--- src/rtl/writeback_stage.sv ---
// Writeback stage: selects/extracts the result and drives the register-bank write port one cycle after acceptance.
// Define WB_INSTRET_EN to build the retired-instruction counter; otherwise instret is tied to zero.
module writeback_stage (
  input  logic        clock,
  input  logic        reset,
  input  logic        in_valid,
  output logic        in_ready,
  input  logic        stall,
  input  logic        flush,
  input  logic        in_reg_write,
  input  logic [4:0]  in_rd,
  input  logic [1:0]  in_wb_sel,
  input  logic [31:0] in_alu_result,
  input  logic [31:0] in_pc_plus4,
  input  logic [31:0] in_load_data,
  input  logic [2:0]  in_funct3,
  input  logic [1:0]  in_addr_lo,
  output logic        reg_write,
  output logic [4:0]  rd_sel,
  output logic [31:0] write_data,
  output logic        wb_valid,
  output logic        load_misaligned,
  output logic [31:0] instret
);

  typedef enum logic [1:0] {
    WB_ALU  = 2'b00,
    WB_LOAD = 2'b01,
    WB_PC4  = 2'b10,
    WB_RSVD = 2'b11
  } wb_sel_e;

  typedef enum logic [2:0] {
    F3_LB  = 3'b000,
    F3_LH  = 3'b001,
    F3_LW  = 3'b010,
    F3_LBU = 3'b100,
    F3_LHU = 3'b101
  } funct3_e;

  logic        accept;
  logic        is_load;
  logic        misaligned;
  logic        undef_load;
  logic [31:0] byte_src;
  logic [15:0] half_src;
  logic [31:0] load_val;
  logic [31:0] result;

  logic        reg_write_d, reg_write_q;
  logic [4:0]  rd_sel_d, rd_sel_q;
  logic [31:0] write_data_d, write_data_q;
  logic        wb_valid_d, wb_valid_q;
  logic        misaligned_d, misaligned_q;

  assign in_ready = !stall;
  assign accept   = in_valid && !stall && !flush;
  assign is_load  = (in_wb_sel == WB_LOAD);

  always_comb begin
    byte_src   = in_load_data >> {in_addr_lo, 3'b000};
    half_src   = in_addr_lo[1] ? in_load_data[31:16] : in_load_data[15:0];
    load_val   = '0;
    misaligned = 1'b0;
    undef_load = 1'b0;
    case (in_funct3)
      F3_LB:  load_val = {{24{byte_src[7]}}, byte_src[7:0]};
      F3_LBU: load_val = {24'h000000, byte_src[7:0]};
      F3_LH: begin
        load_val   = {{16{half_src[15]}}, half_src};
        misaligned = in_addr_lo[0];
      end
      F3_LHU: begin
        load_val   = {16'h0000, half_src};
        misaligned = in_addr_lo[0];
      end
      F3_LW: begin
        load_val   = in_load_data;
        misaligned = (in_addr_lo != 2'b00);
      end
      default: undef_load = 1'b1;
    endcase
    misaligned = misaligned && is_load;
    undef_load = undef_load && is_load;
  end

  always_comb begin
    result = '0;
    case (in_wb_sel)
      WB_ALU:  result = in_alu_result;
      WB_LOAD: result = load_val;
      WB_PC4:  result = in_pc_plus4;
      default: result = '0;
    endcase
  end

  // rd_sel/write_data only move on acceptance so bubbles hold the last values
  always_comb begin
    reg_write_d  = accept && in_reg_write && (in_rd != 5'd0) && !misaligned
                   && !undef_load && (in_wb_sel != WB_RSVD);
    wb_valid_d   = accept && !misaligned;
    misaligned_d = accept && misaligned;
    rd_sel_d     = accept ? in_rd  : rd_sel_q;
    write_data_d = accept ? result : write_data_q;
  end

  always_ff @(posedge clock or negedge reset) begin
    if (!reset) begin
      reg_write_q  <= 1'b0;
      rd_sel_q     <= '0;
      write_data_q <= '0;
      wb_valid_q   <= 1'b0;
      misaligned_q <= 1'b0;
    end else begin
      reg_write_q  <= reg_write_d;
      rd_sel_q     <= rd_sel_d;
      write_data_q <= write_data_d;
      wb_valid_q   <= wb_valid_d;
      misaligned_q <= misaligned_d;
    end
  end

  assign reg_write       = reg_write_q;
  assign rd_sel          = rd_sel_q;
  assign write_data      = write_data_q;
  assign wb_valid        = wb_valid_q;
  assign load_misaligned = misaligned_q;

`ifdef WB_INSTRET_EN
  logic [31:0] instret_d, instret_q;

  assign instret_d = wb_valid_q ? instret_q + 32'd1 : instret_q;

  always_ff @(posedge clock or negedge reset) begin
    if (!reset) instret_q <= '0;
    else        instret_q <= instret_d;
  end

  assign instret = instret_q;
`else
  assign instret = '0;
`endif

endmodule
--- config.mk ---
export PLATFORM = asap7
export DESIGN_NAME = writeback_stage
export DESIGN_NICKNAME = d
export VERILOG_FILES = /design/src/rtl/writeback_stage.sv
export SDC_FILE = /design/constraint.sdc
export NUM_CORES = 1
export LEC_CHECK = 0
export BUFFER_PORTS_ARGS = -buffer_cell BUFx2_ASAP7_75t_R
export CORE_MARGIN = 1.5
export CORE_UTILIZATION = 50
export CORNER = BC
export DETAILED_ROUTE_END_ITERATION = 6
export PLACE_DENSITY = 0.86
export REMOVE_ABC_BUFFERS = 1
export SLEW_MARGIN = 30
export SYNTH_ARGS = -nofsm -noshare
export SYNTH_HDL_FRONTEND = slang
export SYNTH_SLANG_ARGS = --single-unit
--- constraint.sdc ---
# times in ps, capacitances in fF
create_clock -name clock -period 290 [get_ports clock]
set_clock_uncertainty 20 [all_clocks]
set_input_delay 14.5 -clock clock [delete_from_list [all_inputs] [get_ports clock]]
set_output_delay 14.5 -clock clock [all_outputs]
set_load 0.5 [all_outputs]
--- asap7_excerpts/config.mk ---
# Some lines of asap7/config.mk
# A value set with ?= is a default, which the design's own settings replace.
export DONT_USE_CELLS          = *x1p*_ASAP7* *xp*_ASAP7*
export DONT_USE_CELLS          += SDF* ICG*
export IO_PLACER_H             ?= M4
export IO_PLACER_V             ?= M5
export PLACE_DENSITY ?= 0.60
export MIN_ROUTING_LAYER       ?= M2
export MIN_CLK_ROUTING_LAYER   ?= M4
export MAX_ROUTING_LAYER       ?= M7
--- asap7_excerpts/tech.lef ---
# Some lines of asap7/lef/asap7_tech_1x_201209.lef
LAYER M2
  TYPE ROUTING ;
  DIRECTION HORIZONTAL ;
  WIDTH 0.018 ;
  PITCH 0.045 0.036 ;
END M2
LAYER M3
  TYPE ROUTING ;
  DIRECTION VERTICAL ;
  PITCH 0.036 ;
  WIDTH 0.018 ;
END M3
LAYER M4
  TYPE ROUTING ;
  DIRECTION HORIZONTAL ;
  PITCH 0.048 ;
  WIDTH 0.024 ;
END M4
LAYER M5
  TYPE ROUTING ;
  DIRECTION VERTICAL ;
  PITCH 0.048 ;
  WIDTH 0.024 ;
END M5
LAYER M6
  TYPE ROUTING ;
  DIRECTION HORIZONTAL ;
  PITCH 0.064 ;
  WIDTH 0.032 ;
END M6
LAYER M7
  TYPE ROUTING ;
  DIRECTION VERTICAL ;
  PITCH 0.064 ;
  WIDTH 0.032 ;
  TYPE ROUTING ;
  DIRECTION VERTICAL ;
END M7
# Some lines of asap7/lef/asap7sc7p5t_28_R_1x_220121a.lef
SITE asap7sc7p5t
  CLASS CORE ;
  SIZE 0.054 BY 0.270 ;
END asap7sc7p5t
--- asap7_excerpts/setRC.tcl ---
# Some lines of asap7/setRC.tcl
# kohm/um and fF/um, for estimates until the routed wires are extracted.
set_layer_rc -layer M2 -resistance 4.62311E-02 -capacitance 1.84542E-01
set_layer_rc -layer M3 -resistance 3.63251E-02 -capacitance 1.53955E-01
set_layer_rc -layer M4 -resistance 2.03083E-02 -capacitance 1.89434E-01
set_layer_rc -layer M5 -resistance 1.93005E-02 -capacitance 1.71593E-01
set_layer_rc -layer M6 -resistance 1.18619E-02 -capacitance 1.76146E-01
set_layer_rc -layer M7 -resistance 1.25311E-02 -capacitance 1.47030E-01
set_wire_rc -signal -resistance 3.23151E-02 -capacitance 1.73323E-01
set_wire_rc -clock -resistance 5.13971E-02 -capacitance 1.44549E-01
--- asap7_excerpts/cells.lib ---
/* Excerpt of the cell library that the flow read, with its values unchanged. It holds, for a
   selection of cell families, the type with the most total area after synthesis (run 1). Some cells
   of the worst setup path after layout (run 1) are included. Delay tables are given for some arcs
   of that path, cut to the rows and columns near its slews and loads. Of an arc's conditions, only
   those that set its delay on the path are kept. All files have the units and conditions of the
   first. Other cells, attributes and tables are omitted. */
/* asap7/lib/NLDM/asap7sc7p5t_AO_RVT_FF_nldm_211120.lib.gz */
library (asap7sc7p5t_AO_RVT_FF_nldm_211120) {
  delay_model : table_lookup;
  capacitive_load_unit (1,ff);
  leakage_power_unit : "1pW";
  time_unit : "1ps";
  voltage_unit : "1V";
  nom_temperature : 0;
  nom_voltage : 0.77;
  operating_conditions (PVT_0P77V_0C) {
    process : 1;
    temperature : 0;
    voltage : 0.77;
  }
  lu_table_template (delay_template_7x7_x1) {
    variable_1 : input_net_transition;
    variable_2 : total_output_net_capacitance;
  }
  cell (AO21x1_ASAP7_75t_R) {
    area : 0.08748;
    leakage_power () {
      value : 82.0151;
    }
    pin (Y) {
      direction : output;
      function : "(A1 * A2) + (B)";
      max_capacitance : 46.08;
      timing () {
        related_pin : "B";
        timing_sense : positive_unate;
        timing_type : combinational;
        when : "(!A1 * A2)";
        cell_rise (delay_template_7x7_x1) {
          index_1 ("20, 40, 80");
          index_2 ("2.88, 5.76, 11.52");
          values ( \
            "20.0729, 27.7224, 42.8609", \
            "22.9151, 30.5959, 45.7958", \
            "26.5879, 34.2678, 49.4493" \
          );
        }
      }
    }
    pin (A1) {
      direction : input;
      capacitance : 0.620008;
      rise_capacitance : 0.620008;
      fall_capacitance : 0.611597;
    }
    pin (A2) {
      direction : input;
      capacitance : 0.634173;
      rise_capacitance : 0.634173;
      fall_capacitance : 0.634001;
    }
    pin (B) {
      direction : input;
      capacitance : 0.634463;
      rise_capacitance : 0.626818;
      fall_capacitance : 0.634463;
    }
  }
  cell (AO222x2_ASAP7_75t_R) {
    area : 0.17496;
    pin (Y) {
      direction : output;
      function : "(A1 * A2) + (B1 * B2) + (C1 * C2)";
      max_capacitance : 92.16;
      timing () {
        related_pin : "B1";
        timing_sense : positive_unate;
        timing_type : combinational;
        when : "(A1 * !A2 * B2 * !C1 * !C2)";
        cell_rise (delay_template_7x7_x1) {
          index_1 ("20, 40");
          index_2 ("1.44, 2.88");
          values ( \
            "23.4655, 26.2288", \
            "28.305, 31.1031" \
          );
        }
      }
    }
    pin (A1) {
      direction : input;
      capacitance : 0.612009;
      rise_capacitance : 0.604263;
      fall_capacitance : 0.612009;
    }
    pin (A2) {
      direction : input;
      capacitance : 0.577875;
      rise_capacitance : 0.577875;
      fall_capacitance : 0.577731;
    }
    pin (B1) {
      direction : input;
      capacitance : 0.608173;
      rise_capacitance : 0.601094;
      fall_capacitance : 0.608173;
    }
    pin (B2) {
      direction : input;
      capacitance : 0.561761;
      rise_capacitance : 0.561761;
      fall_capacitance : 0.56087;
    }
    pin (C1) {
      direction : input;
      capacitance : 0.652363;
      rise_capacitance : 0.652363;
      fall_capacitance : 0.652259;
    }
    pin (C2) {
      direction : input;
      capacitance : 0.609353;
      rise_capacitance : 0.609353;
      fall_capacitance : 0.602179;
    }
  }
}
/* asap7/lib/NLDM/asap7sc7p5t_INVBUF_RVT_FF_nldm_220122.lib.gz */
library (asap7sc7p5t_INVBUF_RVT_FF_nldm_211120) {
  lu_table_template (delay_template_7x7_x1) {
    variable_1 : input_net_transition;
    variable_2 : total_output_net_capacitance;
  }
  cell (BUFx2_ASAP7_75t_R) {
    area : 0.0729;
    leakage_power () {
      value : 86.9786;
    }
    pin (Y) {
      direction : output;
      function : "A";
      max_capacitance : 92.16;
      timing () {
        related_pin : "A";
        timing_sense : positive_unate;
        timing_type : combinational;
        cell_rise (delay_template_7x7_x1) {
          index_1 ("5, 10, 20");
          index_2 ("1.44, 2.88");
          values ( \
            "12.833, 15.1458", \
            "14.375, 16.6819", \
            "17.1077, 19.4002" \
          );
        }
        cell_fall (delay_template_7x7_x1) {
          index_1 ("5, 10");
          index_2 ("1.44, 2.88, 5.76");
          values ( \
            "13.3951, 15.6055, 19.421", \
            "15.033, 17.2451, 21.0313" \
          );
        }
      }
    }
    pin (A) {
      direction : input;
      capacitance : 0.577042;
      rise_capacitance : 0.577042;
      fall_capacitance : 0.576706;
    }
  }
  cell (INVx2_ASAP7_75t_R) {
    area : 0.05832;
    pin (Y) {
      direction : output;
      function : "!A";
      max_capacitance : 92.16;
      timing () {
        related_pin : "A";
        timing_sense : negative_unate;
        timing_type : combinational;
        cell_rise (delay_template_7x7_x1) {
          index_1 ("10, 20");
          index_2 ("5.76, 11.52, 23.04, 46.08");
          values ( \
            "12.3304, 19.9639, 35.1223, 65.3697", \
            "15.8389, 23.4689, 38.5453, 68.7406" \
          );
        }
      }
    }
    pin (A) {
      direction : input;
      capacitance : 1.32045;
      rise_capacitance : 1.31949;
      fall_capacitance : 1.32045;
    }
  }
}
/* asap7/lib/NLDM/asap7sc7p5t_OA_RVT_FF_nldm_211120.lib.gz */
library (asap7sc7p5t_OA_RVT_FF_nldm_211120) {
  cell (OA22x2_ASAP7_75t_R) {
    area : 0.1458;
    leakage_power () {
      value : 128.565;
    }
    pin (Y) {
      direction : output;
      function : "(A1 * B1) + (A1 * B2) + (A2 * B1) + (A2 * B2)";
      max_capacitance : 92.16;
    }
    pin (A1) {
      direction : input;
      capacitance : 0.610814;
      rise_capacitance : 0.603169;
      fall_capacitance : 0.610814;
    }
    pin (A2) {
      direction : input;
      capacitance : 0.649591;
      rise_capacitance : 0.649288;
      fall_capacitance : 0.649591;
    }
    pin (B1) {
      direction : input;
      capacitance : 0.563203;
      rise_capacitance : 0.563203;
      fall_capacitance : 0.562858;
    }
    pin (B2) {
      direction : input;
      capacitance : 0.618206;
      rise_capacitance : 0.618206;
      fall_capacitance : 0.611621;
    }
  }
}
/* asap7/lib/NLDM/asap7sc7p5t_SIMPLE_RVT_FF_nldm_211120.lib.gz */
library (asap7sc7p5t_SIMPLE_RVT_FF_nldm_250407) {
  lu_table_template (delay_template_7x7) {
    variable_1 : input_net_transition;
    variable_2 : total_output_net_capacitance;
  }
  cell (AND2x2_ASAP7_75t_R) {
    area : 0.08748;
    cell_leakage_power : 91.3895;
    leakage_power () {
      value : 91.3895;
    }
    pin (Y) {
      direction : output;
      function : "(A * B)";
      max_capacitance : 92.16;
    }
    pin (A) {
      direction : input;
      capacitance : 0.565527;
      rise_capacitance : 0.565527;
      fall_capacitance : 0.554236;
    }
    pin (B) {
      direction : input;
      capacitance : 0.577011;
      rise_capacitance : 0.576139;
      fall_capacitance : 0.577011;
    }
  }
  cell (AND3x1_ASAP7_75t_R) {
    area : 0.08748;
    pin (Y) {
      direction : output;
      function : "(A * B * C)";
      max_capacitance : 46.08;
      timing () {
        related_pin : "A";
        timing_sense : positive_unate;
        timing_type : combinational;
        cell_rise (delay_template_7x7) {
          index_1 ("40, 80");
          index_2 ("2.88, 5.76, 11.52");
          values ( \
            "30.4629, 38.6268, 53.9673", \
            "35.2763, 43.4149, 58.9087" \
          );
        }
      }
    }
    pin (A) {
      direction : input;
      capacitance : 0.653322;
      rise_capacitance : 0.652422;
      fall_capacitance : 0.653322;
    }
    pin (B) {
      direction : input;
      capacitance : 0.612447;
      rise_capacitance : 0.612447;
      fall_capacitance : 0.601276;
    }
    pin (C) {
      direction : input;
      capacitance : 0.645417;
      rise_capacitance : 0.645417;
      fall_capacitance : 0.633478;
    }
  }
}
/* asap7/lib/NLDM/asap7sc7p5t_SEQ_RVT_FF_nldm_220123.lib */
library (asap7sc7p5t_SEQ_RVT_FF_nldm_220123) {
  cell (DFFASRHQNx1_ASAP7_75t_R) {
    area : 0.37908;
    leakage_power () {
      value : 190.671;
    }
    pin (QN) {
      direction : output;
      function : "IQN";
      max_capacitance : 46.08;
    }
    pin (CLK) {
      direction : input;
      capacitance : 0.503152;
      rise_capacitance : 0.503152;
      fall_capacitance : 0.502958;
    }
    pin (D) {
      direction : input;
      capacitance : 0.623429;
      rise_capacitance : 0.623429;
      fall_capacitance : 0.620511;
    }
    pin (RESETN) {
      direction : input;
      capacitance : 0.802909;
      rise_capacitance : 0.802909;
      fall_capacitance : 0.800303;
    }
    pin (SETN) {
      direction : input;
      capacitance : 1.16446;
      rise_capacitance : 1.16211;
      fall_capacitance : 1.16446;
    }
    ff (IQN,IQNN) {
      clear : "!SETN";
      clocked_on : "CLK";
      next_state : "!D";
      preset : "!RESETN";
    }
  }
}
# Yosys cells after proc, flatten, opt, wreduce, memory -nomap -nowiden
# Cells that the tools add are included.
# totals
output_inout_bits	73
ff_bits	40
inputBits	114
# op_classes
reduce_logical	21
shifts	1
n_eq_ne	7
mux	5
# ops
cell	n
32-bit case mux with 5 select lines	1
32-bit case mux with 3 select lines	1
32-bit by 5-bit right shift with 8-bit output	1
16-bit 2-to-1 mux	1
1-bit logical AND	11
3-bit == test, second input constant	2
5-bit nonzero test	1
5-bit OR reduction	1
1-bit logical NOT	4
3-bit by 1-bit == test with 1-bit output, second input constant	1
3-bit by 2-bit == test with 1-bit output, second input constant	1
3-bit logical NOT	1
2-bit by 1-bit == test with 1-bit output, second input constant	1
2-bit == test, second input constant	1
2-bit logical NOT	1
2-bit inequality test, second input constant	1
1-bit case mux with 2 select lines	1
2-bit nonzero test	1
2-bit OR reduction	1
1-bit 2-to-1 mux	1

# Logic depth before layout (Yosys ltp)
# Gate-level depths: netlist (run 1).
# depth
ltp_word	8
ltp_mapped	6

# Worst setup path after synthesis (run 1)
# Ideal clock, no wire load.
# synth_timing
path_kind	input-to-reg
startpoint	input port in_addr_lo[0]
endpoint	register write_data_q[22], in the netlist write_data[22]
path_slack_ps	133.0
required_time_ps	264.7
stages	6
setup_ps	5.3
arrival_ps	131.7
n_path_buf	2
cell_sequence	BUFx3 > OR2x2 > AO32x2 > BUFx6f > OA21x2 > OA22x2
# synth_via
elab_chain_len	3
# synth_rtl
item	line_no	text
from (decl)	17	input logic [1:0] in_addr_lo,
32-bit by 5-bit right shift with 8-bit output	61	byte_src = in_load_data >> {in_addr_lo, 3'b000};
32-bit case mux with 5 select lines	66	case (in_funct3)
32-bit case mux with 3 select lines	89	case (in_wb_sel)
to (signal assigned)	117	write_data_q <= write_data_d;
to (decl)	52	logic [31:0] write_data_d, write_data_q;
# No other way between the ends.
# A chain may end at the register's enable or synchronous reset.

# Worst setup path after layout (run 1)
# layout_timing
startpoint	input port in_funct3[0]
endpoint	register write_data_q[4], in the netlist write_data[4]
# layout_via
elab_chain_len	3
word_cells_on_any_way	7
cone_classes	eq/ne: 4; mux: 2; reduce/logical: 1
# layout_rtl
item	line_no	text
from (decl)	16	input logic [2:0] in_funct3,
3-bit by 2-bit == test with 1-bit output (tied with other cells)	66	
32-bit case mux with 5 select lines (*)	66	
32-bit case mux with 3 select lines (*)	89	
# Mark *: on every way between the ends. The rest lies on a longest branch, timed or not.

# The excerpt's cells in the synthesized netlist (run 1)
# synth_cell_usage
cell_type	n	area_um2
DFFASRHQNx1	40	15.163
AO21x1	69	6.036
AND2x2	53	4.636
BUFx2	55	4.010
AND3x1	36	3.149
OA22x2	16	2.333
AO222x2	8	1.400
INVx2	1	0.058
other types (17)	108	9.112
total	386	45.898

# Slew, load and delay along the final worst setup path (run 1)
# Loads are pin plus wire capacitance. Wire resistance can move a delay away from a plain table lookup.
# layout_path_start
path_kind	input-to-reg
port_arrival_ps	14.5
# layout_path_arcs
cell_type	pins	edge_in_out	wire_delay_in_ps	in_slew_ps	fanout	output_load_fF	cell_delay_ps
BUFx2	A -> Y	fall -> fall	0.1	0.3	5	4.57	16.1
INVx2	A -> Y	fall -> rise	0.3	15.3	19	16.16	24.8
AND3x1	A -> Y	rise -> rise	1.9	55.3	11	6.91	43.0
AO21x1	B -> Y	rise -> rise	0.8	47.3	6	4.76	28.4
AO222x2	B1 -> Y	rise -> rise	0.2	32.8	1	0.86	25.4
BUFx2	A -> Y	rise -> rise	0.1	8.4	1	0.62	12.5
AO221x1	B2 -> Y	rise -> rise	0.0	5.2	1	0.92	17.5
BUFx2	A -> Y	rise -> rise	0.1	11.1	1	0.83	13.7
# layout_capture
arrival_ps	199.5
required_time_ps	298.1
path_slack_ps	98.7

==> tab_implementation.tex, run 1 <==
\begin{tabular}{lr}
\hline
Metric & Value \\
\hline
\multicolumn{2}{l}{\textbf{Routing}} \\
\quad Number of vias after detailed routing & approximately 5000 \\
\quad Post-DR vias/cell & roughly 6.6 \\
\quad Starting DRC count in detailed routing & between 150 and 200 \\
\quad WL/cell & between 2 and 2.5 um \\
\quad Count of nets left with antenna violations after detail routing & 0 \\
\quad Post-detailed-route DRC marker count & 0 \\
\quad Highest metal layer with signal wires & M5 \\
\quad Number of detailed-routing iterations run before antenna repair & 3 \\
\quad DRT Wirelength & 1.491 mm \\
\quad Sum of M4 wire segment lengths after detailed routing & 195 um \\
\quad Length of routed M3 wiring & 716 um \\
\quad Routed length on M2 & between 400 and 500 um \\
\multicolumn{2}{l}{\textbf{Global route}} \\
\quad Total grt overflow & 0 \\
\quad Vias in the first global route & 4826 \\
\quad Overall track demand over capacity in global routing & 11.01\% \\
\quad Largest net degree at the start of global routing & 41 \\
\quad Global-route wire length before repair & 2.326 mm \\
\multicolumn{2}{l}{\textbf{Yosys}} \\
\quad Mean instance size in the synthesized netlist & around 0.12 um\^{}2 \\
\quad Proportion of synthesized chip area in sequential cells & $\sim$33\% \\
\quad Ys flop type & DFFASRHQNx1 \\
\quad Library cells used by synthesis & 25 \\
\quad Largest cells by area after synthesis & DFFASRHQNx1 (33\%), AO21x1 (13\%), AND2x2 (10\%) \\
\quad Cell taking the most area after synthesis & DFFASRHQNx1 \\
\quad Synthesized netlist cell count & 386 \\
\quad Cell with the most instances after synthesis & AO21x1 \\
\quad Number of storage elements in the synthesis netlist & 40 \\
\quad Most common library cells after synthesis & AO21x1 (69), BUFx2 (55), AND2x2 (53) \\
\quad Share of the synthesized area in the top cell type & 33.04\% \\
\quad Proportion of synthesized flip-flops having asynchronous set or reset & 100.0\% \\
\quad Count of warnings emitted by yosys & 1 \\
\quad Area of the mapped netlist & about 46 um\^{}2 \\
\multicolumn{2}{l}{\textbf{Clock tree}} \\
\quad Insertion delay to the later sink of the worst-skew pair & between 40 and 50 ps \\
\quad Total CTS buffers & 5 \\
\quad Number of gates resized after cts & 0 \\
\quad H-tree levels & 2 \\
\quad Postcts setup bufs & 0 \\
\quad Clock tree from TritonCTS & built \\
\quad Clk sinks & 40 \\
\quad Root buffer cell & BUFx2 \\
\quad Clock slew at the register clock pins of the worst setup and hold paths & 29 ps \\
\quad Number of buffers between clock root and the deepest sink & 2 \\
\quad Hold buffer count at CTS & 106 \\
\multicolumn{2}{l}{\textbf{Worst setup path}} \\
\quad Crit path launch type & primary input \\
\quad Critical-path maximum fanout & 19 \\
\quad CP endpoint kind & flop \\
\quad Setup slack, reg-to-reg & 169 ps \\
\quad Number of cells on the worst reg-to-reg path & 3 \\
\quad Critical path origin & in\_funct3[0] \\
\quad CP Data Required Time & approximately 300 ps \\
\quad Beginning of the worst register-to-register path & write\_data[13] \\
\quad Worst endpoint data arrival time & 199 ps \\
\quad Crit path kind & in -> reg \\
\multicolumn{2}{l}{\textbf{Place}} \\
\quad Detail Placement HPWL & 1.118 mm \\
\quad Cell area after placement & 58.31 um\^{}2 \\
\quad I/O Buffers & 154 \\
\quad Worst Setup Slack post-DPL & 78.96 ps \\
\quad Weighted congestion reported at the end of routability-driven placement & 0.5474 \\
\multicolumn{2}{l}{\textbf{Die}} \\
\quad Std cell rows & 35 \\
\quad DIE HEIGHT & 12.58 um \\
\quad Core box area & 90.32 um\^{}2 \\
\quad Number of top-level pins & 187 \\
\quad Die Span X & 12.58 um \\
\quad Die area & 158.3 um\^{}2 \\
\quad Initial Utilization & 50.82\% \\
\multicolumn{2}{l}{\textbf{Job}} \\
\quad MaxCap Viol Count & 0 \\
\multicolumn{2}{l}{\textbf{Pwr}} \\
\quad Pwr per Cell Area & between 9000 and 10000 nW/um\^{}2 \\
\quad Leak pwr & 34.82 nW \\
\quad Max IR drop VDD & 3.388 mV \\
\multicolumn{2}{l}{\textbf{STA}} \\
\quad Timing-limited maximum frequency & between 5000 and 6000 MHz \\
\quad Period minus WS final & 191.3 ps \\
\quad Ratio of final minimum period to clock period & 65.98\% \\
\quad Number of failing hold endpoints at the final stage & 0 \\
\quad Final setup violation count & 0 \\
\quad Setup repair after global routing missed its margin & no \\
\quad Setup ws final & roughly 100 ps \\
\quad Setup TNS & 0 ps \\
\quad Slew Viols, Final & 0 \\
\quad Worst slew slack as a fraction of its limit & $\sim$57\% \\
\quad Slew at the pin closest to its max-slew limit & about 140 ps \\
\multicolumn{2}{l}{\textbf{Cells and area}} \\
\quad Share of final-layout standard cells stronger than drive strength 1 & 55.79\% \\
\quad Fill cell count & 465 \\
\quad Utilization after layout & 74.46\% \\
\quad Final design instance area without fill & between 60 and 70 um\^{}2 \\
\quad Count of antenna diodes in the layout & 0 \\
\quad Synthesis-to-layout area growth & 46.54\% \\
\quad Fin nets & approximately 800 \\
\multicolumn{2}{l}{\textbf{Status}} \\
\quad Outcome & finished, final reports clean \\
\multicolumn{2}{l}{\textbf{Hold path}} \\
\quad Hold Startpoint & in\_alu\_result[9] \\
\quad Worst min path class & in -> reg \\
\quad Hold Path Depth & 5 \\
\hline
\end{tabular}
## final timing paths
kind / endpoint
max in group asynchronous: write_data[17]
min: write_data[9]
max: write_data[4]
max reg2reg: write_data[13]
min reg2reg: rd_sel[0]
min in group asynchronous: rd_sel[2]
## through the flow
step | total power, mW | cells | hold WS, ps
6_report | 0.6562 | 744 | 0.9985
5_1_grt | 0.6784 | 744 | 0.003407
4_1_cts | 0.6530 | 740 | 0.03338
3_5_place_dp | 0.4588 | 626 | 5.394
2_1_floorplan | 0.3557 | 397 | -22.40
3_3_place_gp | 0.4553 | 626 | 5.363
## layout by cell type, fill, tap and decap left out
| master | instances |
|---|---|
| OA22x2 | 16 |
| AO21x1 | 69 |
| AO32x1 | 1 |
| TIELOx1 | 32 |
| BUFx3 | 4 |
| OR5x1 | 1 |
| AOI21x1 | 1 |
| INVx1 | 48 |
| INVx5 | 1 |
| AO221x1 | 23 |
| AO222x2 | 8 |
| BUFx12 | 2 |
| OR3x1 | 1 |
| AO32x2 | 1 |
| OA21x2 | 17 |
| AND4x1 | 1 |
| TIEHIx1 | 40 |
| AO21x2 | 1 |
| AND3x1 | 36 |
| DFFASRHQNx1 | 40 |
| AO22x1 | 1 |
| BUFx2 | 269 |
| BUFx6f | 1 |
| INVx2 | 1 |
| AND2x2 | 53 |
| NOR2x1 | 4 |
| OR2x2 | 2 |
## cells by family after synthesis
group	synth area share [%]
AOI/OAI and AO/OA	33.67
buffers and inverters	14.33
and+or+nand+nor	18.77
DFF	33.04
other	0.1906
## sequential cells by signal (all words and copies together), names as in the netlist
register / count
reg_write: 1
wb_valid: 1
rd_sel: 5
load_misaligned: 1
write_data: 32
## layout make-up
cell class	count	area (um^2)	share of cell area, %
Timing Repair Buffer	269	19.74	29.35
Tap cell	70	2.041	3.035
Tie cell	72	3.149	4.682
Clock buffer	7	0.8311	1.236
Sequential cell	40	15.16	22.54
Inverter	49	2.158	3.208
Clock inverter	1	0.1021	0.1517
Multi-Input combinational cell	236	24.07	35.79
## power breakdown
group | internal [mW] | switching, mW
sequential | 0.209 | 0.0102
clock | 0.0734 | 0.0769
combinational | 0.168 | 0.119
## critical path, cell delays in order
cell and delay [ps]:
BUFx2 16, INVx2 25, AND3x1 43, AO21x1 28
AO222x2 25, BUFx2 13, AO221x1 18, BUFx2 14
## metal layers
metal | vias to the layer above | track usage, %
M1 | 1820 | -
M3 | 491 | 22.63
M5 | 0 | 5.709
M4 | 138 | 4.494
M6 | 0 | 0
M2 | 2464 | 21.09
M7 | - | 0
(Power assumes the default switching activity.)
==> run 2, diff against run 1 <==
- CORE_UTILIZATION: 50 -> 43
- PLACE_DENSITY: 0.86 -> 0.79
- clock period: 290 -> 160 ps (I/O delays scaled with it)
==> run 2 against run 1 <==
First-iteration DRC count is 21% lower. Critical path type unchanged. Flip-flop and latch count unchanged. Critical path depth unchanged. Worst hold slack improved by 0.10 ps. Sequential share of layout area is 1.9 points lower. Highest routed layer unchanged. Wire length is 5.0% higher. Register-to-register slack lost 130 ps. Global-route usage shrank 0.98 points. Largest cell class is now non-clock buffers. Non-clock buffer count grew 77. Cell area is 9.2% higher. Via count increased by 5.6%.
==> tab_implementation.tex, run 2 (synthesized netlist as in run 1, its figures left out) <==
\begin{tabular}{lr}
\hline
Metric & Value \\
\hline
\multicolumn{2}{l}{\textbf{Worst setup path}} \\
\quad Logic depth of the worst path, buffers included & 8 (unchanged) \\
\quad CP Data Required Time & 179 ps (was 298 ps) \\
\quad Buf+Inv Stages, Crit Path & 3 (was 4) \\
\quad Critical Path End & write\_data[15] (was write\_data[4]) \\
\quad Worst flop-to-flop path endpoint & write\_data[1] (was write\_data[13]) \\
\quad Cell type with the highest occurrence count on the critical path & BUFx2 (unchanged) \\
\quad Crit path kind & in -> reg (unchanged) \\
\quad Number of cells on the worst reg-to-reg path & 3 (unchanged) \\
\quad Critical-path maximum fanout & 8 (was 19) \\
\quad CP delay by family, top & compound AO/OA/AOI/OAI gates (unchanged) \\
\quad Slowest cell delay on critical path & 36 ps (was 43 ps) \\
\quad Critical path origin & in\_addr\_lo[1] (was in\_funct3[0]) \\
\quad Critical Path Slowest Stage Cell & AO32x1 (was AND3x1) \\
\quad Beginning of the worst register-to-register path & write\_data[1] (was write\_data[13]) \\
\quad Crit path launch type & primary input (unchanged) \\
\quad Worst endpoint data arrival time & 170 ps (was 199 ps) \\
\quad CP endpoint kind & flop (unchanged) \\
\quad Setup slack, reg-to-reg & 42 ps (was 169 ps) \\
\quad Critical path, cell by cell & BUFx2, AND2x2, AO21x1, AO32x1, AO221x1, BUFx2, AO221x1, BUFx2 (was BUFx2, INVx2, AND3x1, AO21x1, AO222x2, BUFx2, AO221x1, BUFx2) \\
\multicolumn{2}{l}{\textbf{STA}} \\
\quad Worst slew slack as a fraction of its limit & 56.71\% (was 57.15\%) \\
\quad Setup TNS & 0 ps (unchanged) \\
\quad Timing-limited maximum frequency & 6602 MHz \\
\quad Number of failing hold endpoints at the final stage & 0 (unchanged) \\
\quad Slew Viols, Final & 0 (unchanged) \\
\quad Setup repair after global routing missed its margin & no (unchanged) \\
\quad Period minus WS final & 151.5 ps \\
\quad Ratio of final minimum period to clock period & 94.67\% \\
\quad Setup ws final & 8.529 ps (was 98.65 ps) \\
\quad Slew at the pin closest to its max-slew limit & 138.5 ps (was 137.1 ps) \\
\quad Final setup violation count & 0 (unchanged) \\
\multicolumn{2}{l}{\textbf{Pwr}} \\
\quad Max IR drop VDD & 6.138 mV (was 3.388 mV) \\
\quad Pwr per Cell Area & 16380 nW/um\^{}2 (was 9756 nW/um\^{}2) \\
\quad Logic pwr share & 47.9\% (was 43.8\%) \\
\quad Switching power total & 0.3871 mW (was 0.2064 mW) \\
\quad Switching power as a share of total power & 32.18\% (was 31.45\%) \\
\quad Cell Int Power & 0.8158 mW (was 0.4498 mW) \\
\quad Leak pwr & 39.05 nW (was 34.82 nW) \\
\quad Relative contribution of the clock network to total power & 19.2\% (was 22.9\%) \\
\quad Sequential power share & 32.9\% (was 33.3\%) \\
\multicolumn{2}{l}{\textbf{Routing}} \\
\quad Post-detailed-route DRC marker count & 0 (unchanged) \\
\quad WL/cell & 1.898 um (was 2.004 um) \\
\quad Post-DR vias/cell & 6.286 (was 6.603) \\
\quad DRT Wirelength & 1.566 mm (was 1.491 mm) \\
\quad Count of nets left with antenna violations after detail routing & 0 (unchanged) \\
\quad Starting DRC count in detailed routing & 126 (was 159) \\
\quad Number of detailed-routing iterations run before antenna repair & 4 (was 3) \\
\quad Number of vias after detailed routing & 5186 (was 4913) \\
\multicolumn{2}{l}{\textbf{Clock tree}} \\
\quad Insertion delay to the later sink of the worst-skew pair & 41 ps (about the same) \\
\quad Number of gates resized after cts & 0 (unchanged) \\
\quad Clock slew at the register clock pins of the worst setup and hold paths & 29 ps (about the same) \\
\quad Postcts setup bufs & 0 (unchanged) \\
\quad H-tree levels & 2 (unchanged) \\
\quad Hold buffer count at CTS & 133 (was 106) \\
\quad Total CTS buffers & 5 (unchanged) \\
\quad Clk sinks & 40 (unchanged) \\
\quad Clock tree from TritonCTS & built (unchanged) \\
\quad Number of buffers between clock root and the deepest sink & 2 (unchanged) \\
\quad Root buffer cell & BUFx2 (unchanged) \\
\multicolumn{2}{l}{\textbf{Cells and area}} \\
\quad Most common library cell in the layout ignoring fill and taps & BUFx2 (unchanged) \\
\quad Count of antenna diodes in the layout & 0 (unchanged) \\
\quad Share of final-layout standard cells stronger than drive strength 1 & 60.32\% (was 55.79\%) \\
\quad Flip-flop count of the largest register after layout & 32 (unchanged) \\
\quad Most frequent cells in the layout & BUFx2 (328), AO21x1 (69), AND2x2 (53) (was BUFx2 (269), AO21x1 (69), AND2x2 (53)) \\
\quad Fin nets & 864 (was 787) \\
\quad Fill cell count & 520 (was 465) \\
\quad Synthesis-to-layout area growth & 59.97\% (was 46.54\%) \\
\quad Utilization after layout & 71.26\% (was 74.46\%) \\
\multicolumn{2}{l}{\textbf{Place}} \\
\quad I/O Buffers & 154 (unchanged) \\
\quad Worst Setup Slack post-DPL & -13.24 ps (was 78.96 ps) \\
\quad Weighted congestion reported at the end of routability-driven placement & 0.5403 (was 0.5474) \\
\quad Detail Placement HPWL & 1.149 mm (was 1.118 mm) \\
\multicolumn{2}{l}{\textbf{Global route}} \\
\quad Overall track demand over capacity in global routing & 10.03\% (was 11.01\%) \\
\quad Total grt overflow & 0 (unchanged) \\
\quad Largest net degree at the start of global routing & 41 (unchanged) \\
\quad Global-route wire length before repair & 2.330 mm (was 2.326 mm) \\
\quad Vias in the first global route & 4931 (was 4826) \\
\multicolumn{2}{l}{\textbf{Status}} \\
\quad Outcome & finished, final reports clean (unchanged) \\
\multicolumn{2}{l}{\textbf{Job}} \\
\quad MaxCap Viol Count & 0 (unchanged) \\
\multicolumn{2}{l}{\textbf{Die}} \\
\quad Initial Utilization & 44.55\% (was 50.82\%) \\
\quad DIE HEIGHT & 13.33 um (was 12.58 um) \\
\quad Std cell rows & 37 (was 35) \\
\quad Die Span X & 13.33 um (was 12.58 um) \\
\quad Number of top-level pins & 187 (unchanged) \\
\quad Die area & 177.7 um\^{}2 (was 158.3 um\^{}2) \\
\quad Core box area & 103.0 um\^{}2 (was 90.32 um\^{}2) \\
\multicolumn{2}{l}{\textbf{Hold path}} \\
\quad Hold Startpoint & in\_reg\_write (was in\_alu\_result[9]) \\
\quad Worst min path class & in -> reg (unchanged) \\
\hline
\end{tabular}
run 2: cell types whose count changed in the layout (fill, tap and decap cells not counted), sizes merged:
cell and delta:
INV +1, BUF +76
run 2: worst min path at each step:
| stage | to | slack [ps] | cells past startpoint |
|---|---|---|---|
| finish | reg_write | 1 | 6 |
| global route | write_data[1] | 0.2 | 5 |
| CTS | wb_valid | -13 | 4 |
| detailed placement | reg_write | -1 | 2 |
| global placement | reg_write | -1 | 2 |
| floorplan | load_misaligned | -29 | 0 |
run 2: final cells by class:
| type | instances | area (um^2) | area share [%] |
|---|---|---|---|
| sequential | 40 | 15.16 | 20.65 |
| timing repair buffer | 346 | 25.97 | 35.37 |
| clock inverter | 2 | 0.1604 | 0.2184 |
| tie | 72 | 3.149 | 4.289 |
| inverter | 49 | 2.158 | 2.939 |
| clock buffer | 6 | 0.5978 | 0.8141 |
| multi-input combinational | 236 | 24.07 | 32.78 |
| tap | 74 | 2.158 | 2.939 |
run 2: metal layers:
metal,wire length [um],share of wire [%],global-route usage [%],vias up
M2,493,31,19.77,2649
M5,113,7.2,4.330,0
M3,755,48,20.81,454
M6,0,0,0,0
M1,-,-,-,1974
M7,0,0,0,-
M4,202,13,4.037,109
run 2: power groups by stage:
stage | Combinational (mW) | Sequential [mW] | Clock, mW
finish | 0.576 | 0.396 | 0.231
global route | 0.603 | 0.399 | 0.245
CTS | 0.549 | 0.397 | 0.232
detailed placement | 0.442 | 0.406 | 0
global placement | 0.437 | 0.405 | 0
floorplan | 0.242 | 0.403 | 0
run 2: metrics by stage:
step	instance area, um^2	hold WS [ps]	power [mW]	instances
6_report	73.42	1.101	1.203	825
5_1_grt	73.42	0.1764	1.247	825
4_1_cts	70.80	-12.89	1.178	789
3_5_place_dp	60.35	-1.011	0.8480	648
3_3_place_gp	60.35	-1.178	0.8421	648
2_1_floorplan	44.54	-28.90	0.6447	397
run 2: worst register-to-register path, delay by kind of cell, from the launching register on:
family	cells	stage delay (ps)
AOI/OAI and AO/OA	1	22
buffers and inverters	2	23
DFF	1	44
==> run 3, diff against run 2 <==
--- a/config.mk
+++ b/config.mk
@@ -7,4 +7,5 @@
 export LEC_CHECK = 0
 export BUFFER_PORTS_ARGS = -buffer_cell BUFx2_ASAP7_75t_R
+export CAP_MARGIN = 20
 export CORE_MARGIN = 1.5
 export CORE_UTILIZATION = 43
==> constraint.sdc (replaced) <==
# times in ps, capacitances in fF
create_clock -name clock -period 160 [get_ports clock]
set_clock_uncertainty 20 [all_clocks]
set_input_delay 40 -clock clock [delete_from_list [all_inputs] [get_ports clock]]
set_output_delay 40 -clock clock [all_outputs]
set_load 0.5 [all_outputs]
==> run 3 against run 2 <==
The run now ends with negative setup slack unresolved. Critical path depth shrank 6. Die area is the same. Cell count shrank 16%. First-iteration DRC count grew 0.79%. Sequential share of layout area grew 2.6 points. Wire length shrank 8.7%. Combinational power shrank 7.1%. Cell area shrank 11%.
==> tab_implementation.tex, run 3 (synthesized netlist as in run 1, its figures left out) <==
\begin{tabular}{lr}
\hline
Metric & Value \\
\hline
\multicolumn{2}{l}{\textbf{Routing}} \\
\quad DRT Wirelength & 1.429 mm (was 1.566 mm) \\
\quad Post-detailed-route DRC marker count & 0 (unchanged) \\
\quad Count of nets left with antenna violations after detail routing & 0 (unchanged) \\
\quad Number of vias after detailed routing & 4472 (was 5186) \\
\quad Number of detailed-routing iterations run before antenna repair & 4 (unchanged) \\
\quad Length of routed M3 wiring & 649 um (was 755 um) \\
\quad Routed length on M2 & 470 um (was 493 um) \\
\quad WL/cell & 2.062 um (was 1.898 um) \\
\quad Starting DRC count in detailed routing & 127 (was 126) \\
\quad Sum of M4 wire segment lengths after detailed routing & 183 um (was 202 um) \\
\quad Post-DR vias/cell & 6.453 (was 6.286) \\
\multicolumn{2}{l}{\textbf{Worst setup path}} \\
\quad Critical-path maximum fanout & 2 (was 8) \\
\quad Crit path launch type & flop (was primary input) \\
\quad Beginning of the worst register-to-register path & write\_data[13] (was write\_data[1]) \\
\quad Critical Path Slowest Stage Cell & DFFASRHQNx1 (was AO32x1) \\
\quad Worst endpoint data arrival time & 111 ps (was 170 ps) \\
\quad Worst flop-to-flop path endpoint & write\_data[13] (was write\_data[1]) \\
\quad Setup slack, reg-to-reg & 29 ps (was 42 ps) \\
\quad CP delay by family, top & flip-flops (was compound AO/OA/AOI/OAI gates) \\
\quad CP endpoint kind & output pin (was flop) \\
\quad Buf+Inv Stages, Crit Path & 2 (was 3) \\
\quad CP Data Required Time & 100 ps (was 179 ps) \\
\quad Crit path kind & reg -> out (was in -> reg) \\
\quad Critical path origin & rd\_sel[0] (was in\_addr\_lo[1]) \\
\quad Slowest cell delay on critical path & 45 ps (was 36 ps) \\
\quad Number of cells on the worst reg-to-reg path & 4 (was 3) \\
\quad Critical path, cell by cell & INVx1, BUFx3 (was BUFx2, AND2x2, AO21x1, AO32x1, AO221x1, BUFx2, AO221x1, BUFx2) \\
\multicolumn{2}{l}{\textbf{Cells and area}} \\
\quad Most frequent cells in the layout & BUFx2 (124), BUFx3 (84), AO21x1 (68) (was BUFx2 (328), AO21x1 (69), AND2x2 (53)) \\
\quad Synthesis-to-layout area growth & 42.34\% (was 59.97\%) \\
\quad Count of antenna diodes in the layout & 0 (unchanged) \\
\quad Fin nets & 732 (was 864) \\
\quad Share of final-layout standard cells stronger than drive strength 1 & 52.18\% (was 60.32\%) \\
\quad Number of standard cells in the layout, taps in and fillers out & 693 (was 825) \\
\quad Most common library cell in the layout ignoring fill and taps & BUFx2 (unchanged) \\
\quad Flip-flop count of the largest register after layout & 32 (unchanged) \\
\multicolumn{2}{l}{\textbf{STA}} \\
\quad Setup ws final & -11.01 ps (was 8.529 ps) \\
\quad Slew at the pin closest to its max-slew limit & 59.69 ps (was 138.5 ps) \\
\quad Worst slew slack as a fraction of its limit & 81.35\% (was 56.71\%) \\
\quad Setup TNS & -302.4 ps (was 0 ps) \\
\quad Slew Viols, Final & 0 (unchanged) \\
\quad Setup repair after global routing missed its margin & yes (was no) \\
\quad Ratio of final minimum period to clock period & 106.9\% (was 94.67\%) \\
\quad Period minus WS final & 171.0 ps (was 151.5 ps) \\
\quad Number of failing hold endpoints at the final stage & 0 (unchanged) \\
\quad Final setup violation count & 41 (was 0) \\
\quad Timing-limited maximum frequency & 5848 MHz (was 6602 MHz) \\
\multicolumn{2}{l}{\textbf{Status}} \\
\quad Outcome & complete, but fails checks (was finished, final reports clean) \\
\quad Violations in the final reports & negative setup slack \\
\multicolumn{2}{l}{\textbf{Hold path}} \\
\quad Worst min path class & in -> reg (unchanged) \\
\quad Hold Path Depth & 3 (was 6) \\
\quad Hold Startpoint & in\_rd[3] (was in\_reg\_write) \\
\quad Endpoint, Worst Hold & rd\_sel[3] (was reg\_write) \\
\multicolumn{2}{l}{\textbf{Clock tree}} \\
\quad Clock tree from TritonCTS & built (unchanged) \\
\quad Clk sinks & 40 (unchanged) \\
\quad Root buffer cell & BUFx2 (unchanged) \\
\quad Number of buffers between clock root and the deepest sink & 2 (unchanged) \\
\quad Total CTS buffers & 5 (unchanged) \\
\quad Clock slew at the register clock pins of the worst setup and hold paths & 31 ps (was 29 ps) \\
\quad H-tree levels & 2 (unchanged) \\
\quad Insertion delay to the later sink of the worst-skew pair & 41 ps (about the same) \\
\multicolumn{2}{l}{\textbf{Global route}} \\
\quad Largest net degree at the start of global routing & 41 (unchanged) \\
\quad Global-route wire length before repair & 2.139 mm (was 2.330 mm) \\
\quad Overall track demand over capacity in global routing & 9.181\% (was 10.03\%) \\
\quad Vias in the first global route & 4264 (was 4931) \\
\quad Total grt overflow & 0 (unchanged) \\
\multicolumn{2}{l}{\textbf{Die}} \\
\quad Number of top-level pins & 187 (unchanged) \\
\quad Die Span X & 13.33 um (unchanged) \\
\quad Initial Utilization & 44.55\% (unchanged) \\
\quad Std cell rows & 37 (unchanged) \\
\quad DIE HEIGHT & 13.33 um (unchanged) \\
\quad Core box area & 103.0 um\^{}2 (unchanged) \\
\quad Die area & 177.7 um\^{}2 (unchanged) \\
\multicolumn{2}{l}{\textbf{Place}} \\
\quad Weighted congestion reported at the end of routability-driven placement & 0.5424 (was 0.5403) \\
\quad Detail Placement HPWL & 1.167 mm (was 1.149 mm) \\
\quad Placed Cells incl. Taps & 655 (was 648) \\
\quad I/O Buffers & 154 (unchanged) \\
\multicolumn{2}{l}{\textbf{Pwr}} \\
\quad Pwr per Cell Area & 18380 nW/um\^{}2 (was 16380 nW/um\^{}2) \\
\quad Leak pwr & 35.27 nW (was 39.05 nW) \\
\quad Max IR drop VDD & 6.504 mV (was 6.138 mV) \\
\multicolumn{2}{l}{\textbf{Job}} \\
\quad MaxCap Viol Count & 0 (unchanged) \\
\hline
\end{tabular}
-- run 3: how the worst max path moves through the flow --
stage          slack [ps]        endpoint  depth (start not counted)
2_1_floorplan         -65  write_data[16]                          4
3_3_place_gp          -42  write_data[22]                          6
3_5_place_dp          -46  write_data[26]                          6
4_1_cts               -11  write_data[13]                          2
5_1_grt               -16       rd_sel[0]                          2
6_report              -11       rd_sel[0]                          2
-- run 3: cell type report --
cell class | instances | area (um^2)
fillers | 630 | 37.70
clock inverters | 1 | 0.1021
flip-flops and latches | 40 | 15.16
well taps | 74 | 2.158
clock buffers | 7 | 0.8311
tie cells | 72 | 3.149
repair buffers | 213 | 17.48
multi-input cells | 237 | 24.28
inverters | 49 | 2.172
-- run 3: what timing repair did --
item                       in CTS  in global routing
cloned                          1                  0
hold endpoints to repair       42                  1
pin swaps                       1                  1
setup buffers                  15                  8
hold buffers                    5                  1
setup endpoints to repair      56                 55
resized for setup              40                  5
-- run 3: layer usage --
layer | up-vias | track usage, % | share of wire (%)
M5 | 2 | 4.854 | 8.8
M1 | 1714 | - | -
M7 | - | 0 | 0
M6 | 0 | 0 | 0
M3 | 401 | 17.44 | 45
M4 | 115 | 4.059 | 13
M2 | 2240 | 18.90 | 33
-- run 3: worst min-delay path: stages --
cell    delay [ps]
BUFx2           12
AND2x2          14
AO21x1          12
-- run 3: where the power goes --
group | switching [mW] | internal, mW
Clock | 0.137 | 0.133
Sequential | 0.0181 | 0.378
Combinational | 0.212 | 0.323
Total | 0.368 | 0.833
-- run 3: stage by stage --
stage	power, mW	area (um^2)	hold slack [ps]	setup WS, ps	util (%)
after global placement	0.8482	61.13	27.69	-42.36	59.33
final	1.201	65.33	0.9921	-11.01	63.41
after global routing	1.239	65.33	0.06961	-15.53	63.41
after floorplan	0.6447	44.54	3.097	-65.04	-
after CTS	1.183	64.44	0.3229	-10.71	62.54
after detailed placement	0.8538	61.13	28.10	-45.55	59.33
